--- src/rtl/gmii_to_pkt_134b_pkg.sv ---
// Shared definitions for the GMII <-> 134b packet-word converters.
// Tag encodings, framing bytes and 134b word field positions.
package gmii_to_pkt_134b_pkg;

  localparam logic [1:0] TAG_BODY = 2'b00;
  localparam logic [1:0] TAG_HEAD = 2'b01;
  localparam logic [1:0] TAG_TAIL = 2'b10;

  localparam logic [7:0] PREAMBLE_BYTE = 8'h55;
  localparam logic [7:0] SFD_BYTE      = 8'hD5;

  localparam int PKT_W    = 134;
  localparam int TAG_HI   = 133;
  localparam int TAG_LO   = 132;
  localparam int VCNT_HI  = 131;
  localparam int VCNT_LO  = 128;
  localparam int DATA_HI  = 127;
  localparam int DATA_LO  = 0;
  localparam int LANES    = 16;

  typedef enum logic [1:0] {
    S_IDLE,
    S_PREAMBLE,
    S_DATA,
    S_DROP
  } rx_state_e;

  function automatic logic [PKT_W-1:0] pack_word(input logic [1:0]   tag,
                                                 input logic [3:0]   vcnt,
                                                 input logic [127:0] data);
    return {tag, vcnt, data};
  endfunction

endpackage

--- src/rtl/gmii_to_pkt_134b.sv ---
// GMII receive byte stream to 134b packet words plus per-frame length metadata.
// Strips preamble/SFD, packs 16 bytes per word, drops runts and truncates at MAX_LEN.
module gmii_to_pkt_134b
  import gmii_to_pkt_134b_pkg::*;
#(
  parameter int MAX_LEN = 1536
) (
  input  logic             clk,
  input  logic             rst_n,
  input  logic [7:0]       gmii_data,
  input  logic             gmii_data_valid,
  input  logic             pkt_fifo_afull,
  output logic             pkt_data_wr,
  output logic [PKT_W-1:0] pkt_data,
  output logic             meta_wr,
  output logic [15:0]      meta_data,
  output logic [31:0]      cnt_pkt,
  output logic [31:0]      cnt_drop
);

  localparam logic [11:0] MAX_LEN_W = 12'(MAX_LEN);
  localparam logic [11:0] LAST_IDX  = 12'(MAX_LEN - 1);
  localparam logic [11:0] RUNT_LEN  = 12'd16;

  rx_state_e    state, state_next;
  logic [11:0]  byte_cnt;
  logic [3:0]   lane;
  logic [127:0] asm_data;
  logic [127:0] asm_ins;
  logic [127:0] hold_data;
  logic         hold_full;
  logic         hold_head;
  logic         tail_pend;
  logic [127:0] tail_data;

  logic drop_inc;
  logic start_frame;
  logic take_byte;
  logic end_frame;
  logic truncate;

  assign lane     = byte_cnt[3:0];
  assign truncate = take_byte && (byte_cnt == LAST_IDX);

  // Assembly word with the current byte dropped into its lane; lane 0 is the MSB byte.
  always_comb begin
    asm_ins = asm_data;
    asm_ins[{~lane, 3'b000} +: 8] = gmii_data;
  end

  // NOTE: every output of this block gets a default first so no path can infer a latch.
  always_comb begin
    state_next  = state;
    drop_inc    = 1'b0;
    start_frame = 1'b0;
    take_byte   = 1'b0;
    end_frame   = 1'b0;
    unique case (state)
      S_IDLE: begin
        if (gmii_data_valid) begin
          if (gmii_data == PREAMBLE_BYTE) begin
            state_next = S_PREAMBLE;
          end else begin
            state_next = S_DROP;
            drop_inc   = 1'b1;
          end
        end
      end
      S_PREAMBLE: begin
        if (!gmii_data_valid) begin
          state_next = S_IDLE;
        end else if (gmii_data == SFD_BYTE && !pkt_fifo_afull) begin
          state_next  = S_DATA;
          start_frame = 1'b1;
        end else if (gmii_data != PREAMBLE_BYTE) begin
          state_next = S_DROP;
          drop_inc   = 1'b1;
        end
      end
      S_DATA: begin
        if (!gmii_data_valid) begin
          state_next = S_IDLE;
          end_frame  = 1'b1;
          drop_inc   = (byte_cnt <= RUNT_LEN);
        end else begin
          take_byte = 1'b1;
          if (byte_cnt == LAST_IDX) state_next = S_DROP;
        end
      end
      S_DROP: begin
        if (!gmii_data_valid) state_next = S_IDLE;
      end
      default: state_next = S_IDLE;
    endcase
  end

  // NOTE: reset is asynchronous and active-low; every flop, datapath included, is cleared.
  always_ff @(posedge clk or negedge rst_n) begin
    if (!rst_n) begin
      state <= S_IDLE;
    end else begin
      state <= state_next;
    end
  end

  // NOTE: sequential state uses non-blocking assignments; later ones override the defaults.
  always_ff @(posedge clk or negedge rst_n) begin
    if (!rst_n) begin
      pkt_data_wr <= 1'b0;
      pkt_data    <= '0;
      meta_wr     <= 1'b0;
      meta_data   <= '0;
      cnt_pkt     <= '0;
      cnt_drop    <= '0;
      byte_cnt    <= '0;
      asm_data    <= '0;
      hold_data   <= '0;
      hold_full   <= 1'b0;
      hold_head   <= 1'b0;
      tail_pend   <= 1'b0;
      tail_data   <= '0;
    end else begin
      pkt_data_wr <= 1'b0;
      meta_wr     <= 1'b0;
      tail_pend   <= 1'b0;

      if (drop_inc) cnt_drop <= cnt_drop + 32'd1;

      // Deferred truncation tail: the held word took this slot's predecessor.
      if (tail_pend) begin
        pkt_data_wr <= 1'b1;
        pkt_data    <= pack_word(TAG_TAIL, 4'h0, tail_data);
        meta_wr     <= 1'b1;
        meta_data   <= {1'b1, 3'b000, MAX_LEN_W};
        cnt_pkt     <= cnt_pkt + 32'd1;
      end

      if (start_frame) begin
        byte_cnt  <= '0;
        asm_data  <= '0;
        hold_full <= 1'b0;
        hold_head <= 1'b1;
      end

      if (take_byte) begin
        byte_cnt <= byte_cnt + 12'd1;
        // First byte of a new word proves the held word is not the tail.
        if (lane == 4'h0 && hold_full) begin
          pkt_data_wr <= 1'b1;
          pkt_data    <= pack_word(hold_head ? TAG_HEAD : TAG_BODY, 4'hF, hold_data);
          hold_full   <= 1'b0;
          hold_head   <= 1'b0;
        end
        if (truncate) begin
          if (lane == 4'h0 && hold_full) begin
            tail_pend <= 1'b1;
            tail_data <= asm_ins;
          end else begin
            pkt_data_wr <= 1'b1;
            pkt_data    <= pack_word(TAG_TAIL, lane, asm_ins);
            meta_wr     <= 1'b1;
            meta_data   <= {1'b1, 3'b000, MAX_LEN_W};
            cnt_pkt     <= cnt_pkt + 32'd1;
          end
        end else if (lane == 4'hF) begin
          hold_data <= asm_ins;
          hold_full <= 1'b1;
          asm_data  <= '0;
        end else begin
          asm_data <= asm_ins;
        end
      end

      if (end_frame && byte_cnt > RUNT_LEN) begin
        pkt_data_wr <= 1'b1;
        if (lane == 4'h0) begin
          pkt_data <= pack_word(TAG_TAIL, 4'hF, hold_data);
        end else begin
          pkt_data <= pack_word(TAG_TAIL, lane - 4'h1, asm_data);
        end
        meta_wr   <= 1'b1;
        meta_data <= {1'b0, 3'b000, byte_cnt};
        cnt_pkt   <= cnt_pkt + 32'd1;
      end
    end
  end

endmodule

--- config.mk ---
export PLATFORM = asap7
export DESIGN_NAME = gmii_to_pkt_134b
export DESIGN_NICKNAME = d
export VERILOG_FILES = /design/src/rtl/gmii_to_pkt_134b_pkg.sv /design/src/rtl/gmii_to_pkt_134b.sv
export SDC_FILE = /design/constraint.sdc
export NUM_CORES = 1
export LEC_CHECK = 0
export BUFFER_PORTS_ARGS = -buffer_cell BUFx2_ASAP7_75t_R
export CORE_MARGIN = 1
export CORE_UTILIZATION = 25
export CORNER = TC
export CTS_CLUSTER_DIAMETER = 20
export DETAILED_ROUTE_END_ITERATION = 8
export GPL_TIMING_DRIVEN = 0
export PLACE_DENSITY = 0.46
export SKIP_CTS_REPAIR_TIMING = 1
export SYNTH_ARGS = -nofsm -noshare
export SYNTH_HDL_FRONTEND = slang
export SYNTH_SLANG_ARGS = --single-unit
--- constraint.sdc ---
# times in ps, capacitances in fF
create_clock -name clk -period 520 [get_ports clk]
set_input_delay 52 -clock clk [delete_from_list [all_inputs] [get_ports clk]]
set_output_delay 52 -clock clk [all_outputs]
set_load 5 [all_outputs]
==> flow_summary.ini, run 1 <==
[setup_path]
required_ps = 601
ff2ff_setup_slack_ps = 24
critical_path.top_delay_family = buffers and inverters
timing.critical_path.mode_cell = BUFx2
path_buf_inv = 4
cp-end-kind = flop
start_kind = flop
crit_arrival_ps = 577
critPathKind = flop to flop
crit_chain = BUFx3, OR4x1, OR5x1, OA22x2, INVx2, NOR2x2, BUFx2, BUFx2, AOI21x1
cp_slowest_stage_delay_ps = 73
critPathSlowestCell = OR5x1
crit_fanout = 10

[synth]
syn_area_sq_um = 354.4
ys_seq_elements = 488
ys.flop_type = DFFASRHQNx1
netlist_instances = 2368
synth_seq_area_share_pct = 52.20
ys_warn_count = 1
async_flop_share_pct = 100.0
avgSynthCellArea_sq_um = 0.1497
yosysUniqueCellTypes = 35

[timing]
slew_headroom_pct = 22.44
fin_setup_tns_ps = 0
min_period_over_period_pct = 95.48
fin_skew_ps = 10.98
finalHoldViolCount = 0
rsz0062_at_grt = no
drv_slew = 0
fin_crit_ps = 496.5
tightest_slew_ps = 248.2
fmax_mhz = 2014
setup_viol = 0

[route]
wl_m3_mm = 5.446
drt-m2-wl_mm = 4.719
wl_per_cell_um = 3.264
top_layer_used = M5
drc = 0
dr.pass1.iters = 4
antenna_left = 0
vias = 26970
wl_m4_um = 911
wl_mm = 11.41
viasPerCell = 7.714
drtIter0Drc = 828

[outcome]
status = completed

[floorplan]
die_area_sq_um = 1572
initial_core_util_pct = 25.13
core-area_sq_um = 1411
rows = 139
die_h_um = 39.65
ios = 228
die_w_um = 39.65

[clock_tree]
cts-root-buf = BUFx8
clk_latency_ps = 108
clk_pin_slew_worst_paths_ps = 17
cts_tree = done
clock_path_buffers = 3
numCtsBuffers = 31
h-tree-depth = 1
cts.sinks = 488

[placement]
dpl.hpwl_mm = 7.946
post_dp_cell_area_sq_um = 404.5
numPortBuffers = 224
place.gp.congestion = 0.5711

[layout]
diodes = 0
regArea_sq_um = 185.0
fillers = 6649
multi_input_area_sq_um = 135.3
fin_nets = 3136
drive_above_1_share_pct = 29.45
post-route-util_pct = 29.65
fin_area_sq_um = 418.2
area_growth_syn_to_layout_pct = 18.00

[power_and_ir_drop]
cellLeakagePower_nw = 296.7
peakVddDrop_uv = 3065
pwr-share-seq_pct = 37.1
p_per_area_nw_per_um2 = 7507
internal_power_mw = 1.924
swShare_pct = 38.71
comb_power_share_pct = 33.8
netSwitchingPower_mw = 1.215
p_clk_share_pct = 29.1
total_power_mw = 3.139

[hold_path]
hp-class = input pin to flop

[grt]
grt_remaining_overflow = 0
grt_pass1_wl_mm = 15.86
grt_pass1_vias = 22700
grt_max_degree = 94
grt_util_all_layers_pct = 8.355

[job]
cap_violations = 0
==> worst register-to-register path, stage delays in order (launching register included) <==
cell and delay [ps]:
DFFASRHQNx1 56, BUFx3 30, OR4x1 54, OR5x1 74, OA22x2 56, INVx2 31, NOR2x2 24, BUFx2 50
BUFx2 61, AOI21x1 35
==> Yosys cell counts (20+ instances only) <==
cell type / count / area, sq um
OA211x2: 117 / 13.65
NOR2x1: 105 / 9.185
AO32x1: 120 / 14.00
INVx1: 435 / 19.03
XNOR2x2: 51 / 8.179
OR2x2: 48 / 4.199
OAI21x1: 20 / 2.333
AND2x2: 43 / 3.762
DFFASRHQNx1: 488 / 185.0
AOI21x1: 84 / 9.798
OA222x2: 70 / 12.25
NAND2x1: 91 / 7.961
AO21x1: 156 / 13.65
OA21x2: 90 / 9.185
OR4x1: 49 / 5.001
AO221x1: 24 / 3.499
OR3x1: 80 / 6.998
BUFx2: 189 / 13.78
==> routing by layer <==
| layer | up-vias | GRT usage [%] |
|---|---|---|
| M6 | 0 | 0 |
| M7 | - | 0 |
| M2 | 15950 | 20.72 |
| M5 | 0 | 1.705 |
| M4 | 237 | 1.890 |
| M1 | 9158 | - |
| M3 | 1624 | 16.56 |
==> final timing paths <==
kind	startpoint	endpoint	depth (start not counted)
min in group asynchronous	rst_n	hold_data[33]	5
worst max register to register	byte_cnt[3]	pkt_data[99]	9
max in group asynchronous	rst_n	hold_data[113]	6
worst min-delay path	gmii_data[1]	hold_data[105]	3
worst min register to register	hold_data[65]	hold_data[65]	1
worst max-delay path	byte_cnt[3]	pkt_data[99]	9
==> layout make-up <==
class | instances | area share [%]
timing repair buffer | 236 | 4.599
multi-input combinational | 1241 | 32.36
clock buffer | 44 | 2.754
sequential | 488 | 44.24
tap | 348 | 2.427
tie | 488 | 5.104
buffer | 201 | 3.560
clock inverter | 13 | 0.3800
inverter | 437 | 4.578
==> power groups by stage <==
stage | Combinational [mW] | Sequential (mW) | Clock, mW
floorplan | 0.782 | 1.17 | 0
global placement | 1.06 | 1.20 | 0
detailed placement | 1.07 | 1.19 | 0
CTS | 1.07 | 1.17 | 0.927
global route | 1.12 | 1.18 | 0.962
finish | 1.06 | 1.17 | 0.912
==> layout by cell type (no fill, tap or decap), types with 28 or more instances in the layout <==
cell         synthesis  final
DFFASRHQNx1        488    488
TIEHIx1              1    488
INVx1              435    435
BUFx2              189    422
AO21x1             156    156
AO32x1             120    120
OA211x2            117    117
NOR2x1             105    105
NAND2x1             91     91
OA21x2              90     90
AOI21x1             84     84
OR3x1               80     80
OA222x2             70     70
XNOR2x2             51     51
OR4x1               49     49
OR2x2               48     48
AND2x2              43     43
BUFx16f              0     28
==> metrics by stage <==
stage,std cells,setup WS [ps],hold slack [ps]
finish,3496,23.52,10.51
detailed placement,3432,27.48,56.87
CTS,3489,25.73,-54.17
floorplan,2855,144.5,30.84
global route,3496,8.545,5.577
global placement,3427,-562.5,56.35
==> logic make-up (layout without fill, tap and decap cells) <==
| kind of cell | after synthesis | in the layout | share of synthesized area (%) |
|---|---|---|---|
| AOI/OAI and AO/OA | 716 | 716 | 23.54 |
| buffers and inverters | 638 | 931 | 9.602 |
| DFF | 488 | 488 | 52.20 |
| and+or+nand+nor | 467 | 467 | 11.99 |
| xor gates and xnor gates | 58 | 58 | 2.654 |
| other | 1 | 488 | 0.01234 |
==> flip-flops by register name, summed over array words and instances (netlist names), 2 cells and up <==
name and cells:
cnt_pkt 32, asm_data 128, cnt_drop 32, meta_data 16, pkt_data 134, state 2, hold_data 128, byte_cnt 12
(Power assumes the default switching activity.)
==> run 2: changes to the inputs <==
--- a/config.mk
+++ b/config.mk
@@ -12,7 +12,7 @@
 export CTS_CLUSTER_DIAMETER = 20
 export DETAILED_ROUTE_END_ITERATION = 8
 export GPL_TIMING_DRIVEN = 0
-export PLACE_DENSITY = 0.46
+export PLACE_DENSITY = 0.38
 export SKIP_CTS_REPAIR_TIMING = 1
 export SYNTH_ARGS = -nofsm -noshare
 export SYNTH_HDL_FRONTEND = slang
==> run 2 against run 1 <==
Setup slack improved by 9.9 ps. Combinational power barely moved. Power rose by 2.7%. Largest cell class unchanged. Core utilization rose by 0.10 points. Sequential share of layout area fell by 0.16 points. Clock power rose by 8.6%. Fmax rose by 2.0%. Routed wire length rose by 4.4%. Register-to-register slack improved by 9.9 ps. Via count rose by 1.8%. Die area did not move. Critical path type unchanged. Count of clock-buffer cells in the layout rose by 10.
==> flow_summary.ini, run 2 (same netlist as run 1, synthesis figures left out) <==
[power_and_ir_drop]
p_per_area_nw_per_um2 = 7681
peakVddDrop_uv = 2801
total_power_mw = 3.223
cellLeakagePower_nw = 299.8

[grt]
grt_max_degree = 85
grt_remaining_overflow = 0
grt_pass1_wl_mm = 16.62
grt_pass1_vias = 24000
grt_util_all_layers_pct = 8.795

[timing]
finalHoldViolCount = 0
tightest_slew_ps = 223.1
fin_crit_ps = 486.6
drv_slew = 0
setup_slack_ps = 33.38
min_period_over_period_pct = 93.58
slew_headroom_pct = 30.29
setup_viol = 0
fin_skew_ps = 10.23
fmax_mhz = 2055
rsz0062_at_grt = no

[route]
dr.pass1.iters = 4
wl_mm = 11.91
antenna_left = 0
drtIter0Drc = 701
wl_per_cell_um = 3.404
viasPerCell = 7.845
vias = 27450
drc = 0

[layout]
final_cell_mix = 488 x DFFASRHQNx1, 488 x TIEHIx1, 435 x INVx1, 422 x BUFx2, 156 x AO21x1
fillers = 6577
fin_cells = 3499
multi_input_area_sq_um = 135.3
fin_area_sq_um = 419.7
area_growth_syn_to_layout_pct = 18.41
top_regs = pkt_data x134, asm_data x128, hold_data x128
largest_reg_flops = 134
fin_nets = 3138
regMostFlops = pkt_data
regArea_sq_um = 185.0
diodes = 0
drive_above_1_share_pct = 29.51
post-route-util_pct = 29.75

[placement]
dpl.hpwl_mm = 8.372
place.gp.congestion = 0.5599
numPortBuffers = 224
dp_slack_ps = 32.82
placed_cells = 3433
post_dp_cell_area_sq_um = 404.9

[clock_tree]
cts-root-buf = BUFx8
clock_path_buffers = 3
clk_pin_slew_worst_paths_ps = 16
cts.sinks = 488
cts_tree = done
h-tree-depth = 2
numCtsBuffers = 34
clk_latency_ps = 99

[floorplan]
die_h_um = 39.65
rows = 139
die_area_sq_um = 1572
die_w_um = 39.65
ios = 228
initial_core_util_pct = 25.13
core-area_sq_um = 1411

[outcome]
status = completed

[setup_path]
cp-end-kind = flop
cp_slowest_stage_delay_ps = 72
start_kind = flop
critPathSlowestCell = OR5x1
crit_chain = BUFx3, OR4x1, OR5x1, OA22x2, INVx2, NOR2x2, BUFx2, BUFx2, AOI21x1
crit_fanout = 10
critPathKind = flop to flop
crit_arrival_ps = 558
timing.critical_path.mode_cell = BUFx2
required_ps = 591

[hold_path]
hp-class = input pin to flop

[job]
cap_violations = 0
-- run 2: cell count changes in the layout (fill, tap and decap cells not counted), sizes merged --
cell and delta:
BUF +9, CKINVDC -2, INV -4
-- run 2: cell type report --
cell class	count	area share (%)
Clock inverter	7	0.1529
Sequential cell	488	44.08
Buffer	201	3.547
Inverter	437	4.562
Multi-Input combinational cell	1241	32.25
Timing Repair Buffer	235	4.628
Tap cell	348	2.418
Tie cell	488	5.086
Clock buffer	54	3.276
-- run 2: final timing paths --
check,from,end,slack (ps),cells after the start
worst max-delay path,byte_cnt[3],pkt_data[67],33,9
worst min-delay path,pkt_fifo_afull,state[0],9,3
worst max register to register,byte_cnt[3],pkt_data[67],33,9
worst min register to register,hold_data[69],hold_data[69],56,1
max in group asynchronous,rst_n,pkt_data[44],290,6
min in group asynchronous,rst_n,asm_data[111],9,4
-- run 2: critical path, delay by kind of cell (launching register included) --
family | cells | cell delay (ps)
buffers and inverters | 4 | 172
AOI/OAI and AO/OA | 2 | 71
and+or+nand+nor | 3 | 150
DFF | 1 | 55
-- run 2: power by group --
part / internal (mW) / switching [mW] / total [mW]
Sequential: 1.05 / 0.113 / 1.17
Clock: 0.555 / 0.435 / 0.990
Combinational: 0.395 / 0.670 / 1.07
-- run 2: per-layer routing --
layer	up-vias	track usage (%)	share of wire [%]	wire length [um]
M1	9162	-	-	-
M2	16360	21.06	41	4826
M3	1686	17.98	49	5840
M4	238	2.295	7.8	933
M5	0	1.587	2.6	309
M6	0	0	0	0
M7	-	0	0	0
-- run 2: per-stage QoR --
step                      hold WS [ps]  TNS [ps]
after floorplan                  30.84         0
after global placement           56.05   -230447
after detailed placement         56.70         0
after CTS                       -43.87         0
after global routing            0.8255         0
final                            8.633         0
==> run 3: changes to the inputs <==
--- a/config.mk
+++ b/config.mk
@@ -12,6 +12,7 @@
 export CTS_CLUSTER_DIAMETER = 20
 export DETAILED_ROUTE_END_ITERATION = 8
 export GPL_TIMING_DRIVEN = 0
+export HOLD_SLACK_MARGIN = 15.0
 export PLACE_DENSITY = 0.38
 export SKIP_CTS_REPAIR_TIMING = 1
 export SYNTH_ARGS = -nofsm -noshare
==> run 3 against run 2 <==
Highest routed layer unchanged. Largest cell class unchanged. Setup slack got worse by 2.8 ps. Global-route usage is the same. Critical endpoint unchanged. Sequential cell count unchanged. Critical path type unchanged. Sequential power is essentially flat. Power hardly changed.
==> flow_summary.ini, run 3 (same netlist as run 1, synthesis figures left out) <==
[outcome]
status = completed

[setup_path]
r2r-start = byte_cnt[3]
crit_arrival_ps = 561
rr_endpoint = pkt_data[67]
crit_start = byte_cnt[3]
r2r_cells = 9
crit_end = pkt_data[67]
cp-end-kind = flop
crit_fanout = 10
start_kind = flop
critPathKind = flop to flop
ff2ff_setup_slack_ps = 31
required_ps = 591

[clock_tree]
clk_pin_slew_worst_paths_ps = 18
clock_path_buffers = 3
clk_latency_ps = 99
cts_tree = done
cts-root-buf = BUFx8
numCtsBuffers = 34
h-tree-depth = 2
cts.sinks = 488

[timing]
fin_skew_ps = 10.23
slew_headroom_pct = 30.22
tightest_slew_ps = 223.3
finalHoldViolCount = 0
holdWs_ps = 22.83
fin_crit_ps = 489.4
setup_viol = 0
fmax_mhz = 2043
rsz0062_at_grt = no
min_period_over_period_pct = 94.12
fin_setup_tns_ps = 0
drv_slew = 0

[route]
viasPerCell = 7.853
dr.pass1.iters = 4
drtIter0Drc = 759
wl_mm = 11.91
antenna_left = 0
vias = 27500
wl_per_cell_um = 3.400
drc = 0

[placement]
placed_cells = 3433
numPortBuffers = 224
place.gp.congestion = 0.5599
dpl.hpwl_mm = 8.372

[grt]
grt_remaining_overflow = 0
grt_util_all_layers_pct = 8.795
grt_pass1_vias = 24000
grt_max_degree = 85
grt_pass1_wl_mm = 16.62

[floorplan]
die_area_sq_um = 1572
ios = 228
die_h_um = 39.65
die_w_um = 39.65
rows = 139
core-area_sq_um = 1411
initial_core_util_pct = 25.13

[power_and_ir_drop]
total_power_mw = 3.225
cellLeakagePower_nw = 299.9
netSwitchingPower_mw = 1.220
swShare_pct = 37.83
p_per_area_nw_per_um2 = 7682
peakVddDrop_uv = 2801
comb_power_share_pct = 33.1
pwr-share-seq_pct = 36.2
internal_power_mw = 2.004
p_clk_share_pct = 30.7

[layout]
final_cell_mix = 488 x DFFASRHQNx1, 488 x TIEHIx1, 435 x INVx1, 424 x BUFx2, 156 x AO21x1
fin_nets = 3140
multi_input_area_sq_um = 135.3
area_growth_syn_to_layout_pct = 18.46
regArea_sq_um = 185.0
fillers = 6578
regMostFlops = pkt_data
largest_reg_flops = 134
drive_above_1_share_pct = 29.56
top_regs = pkt_data x134, asm_data x128, hold_data x128
fin_cells = 3501
diodes = 0

[hold_path]
hp-class = input pin to flop
min_from = gmii_data_valid

[job]
cap_violations = 0
==> run 3: cell types whose count changed in the layout (fill, tap and decap cells not counted), sizes merged <==
cell	change
BUF	+2
==> run 3: worst max-delay path, stage by stage (launching register included) <==
cell	delay, ps
DFFASRHQNx1	56
BUFx3	30
OR4x1	53
OR5x1	72
OA22x2	51
INVx2	31
NOR2x2	25
BUFx2	54
BUFx2	58
AOI21x1	20
==> run 3: through the flow <==
step | setup slack (ps) | cell area, sq um | utilization, %
after floorplan | 144.5 | 375.7 | -
after detailed placement | 32.82 | 404.9 | 28.71
final | 30.59 | 419.8 | 29.76
after CTS | 30.60 | 419.3 | 29.73
after global placement | -541.8 | 402.2 | 28.51
after global routing | 13.04 | 419.8 | 29.76
==> run 3: worst min path at each step <==
stage	to	slack, ps	cells past startpoint
finish	state[1]	23	4
floorplan	asm_data[0]	31	0
global route	state[1]	16	4
global placement	hold_data[70]	56	1
detailed placement	hold_data[70]	57	1
CTS	pkt_data[111]	-44	1
==> run 3: layout make-up <==
class,count,area share (%)
tie,488,5.085
tap,348,2.417
clock buffer,54,3.275
multi-input combinational,1241,32.24
clock inverter,7,0.1528
inverter,437,4.560
sequential,488,44.07
timing repair buffer,237,4.661
buffer,201,3.546
==> run 3: metal layers <==
layer,wire length (um),vias to the layer above,GRT usage (%)
M1,-,9166,-
M2,4840,16400,21.06
M3,5835,1690,17.98
M4,921,238,2.295
M5,308,0,1.587
M6,0,0,0
M7,0,-,0
==> run 3: power by group through the flow <==
stage	combinational, mW	clock (mW)	sequential [mW]
floorplan	0.782	0	1.17
global placement	1.06	0	1.20
detailed placement	1.07	0	1.19
CTS	1.07	1.01	1.17
global route	1.12	1.04	1.18
finish	1.07	0.991	1.17
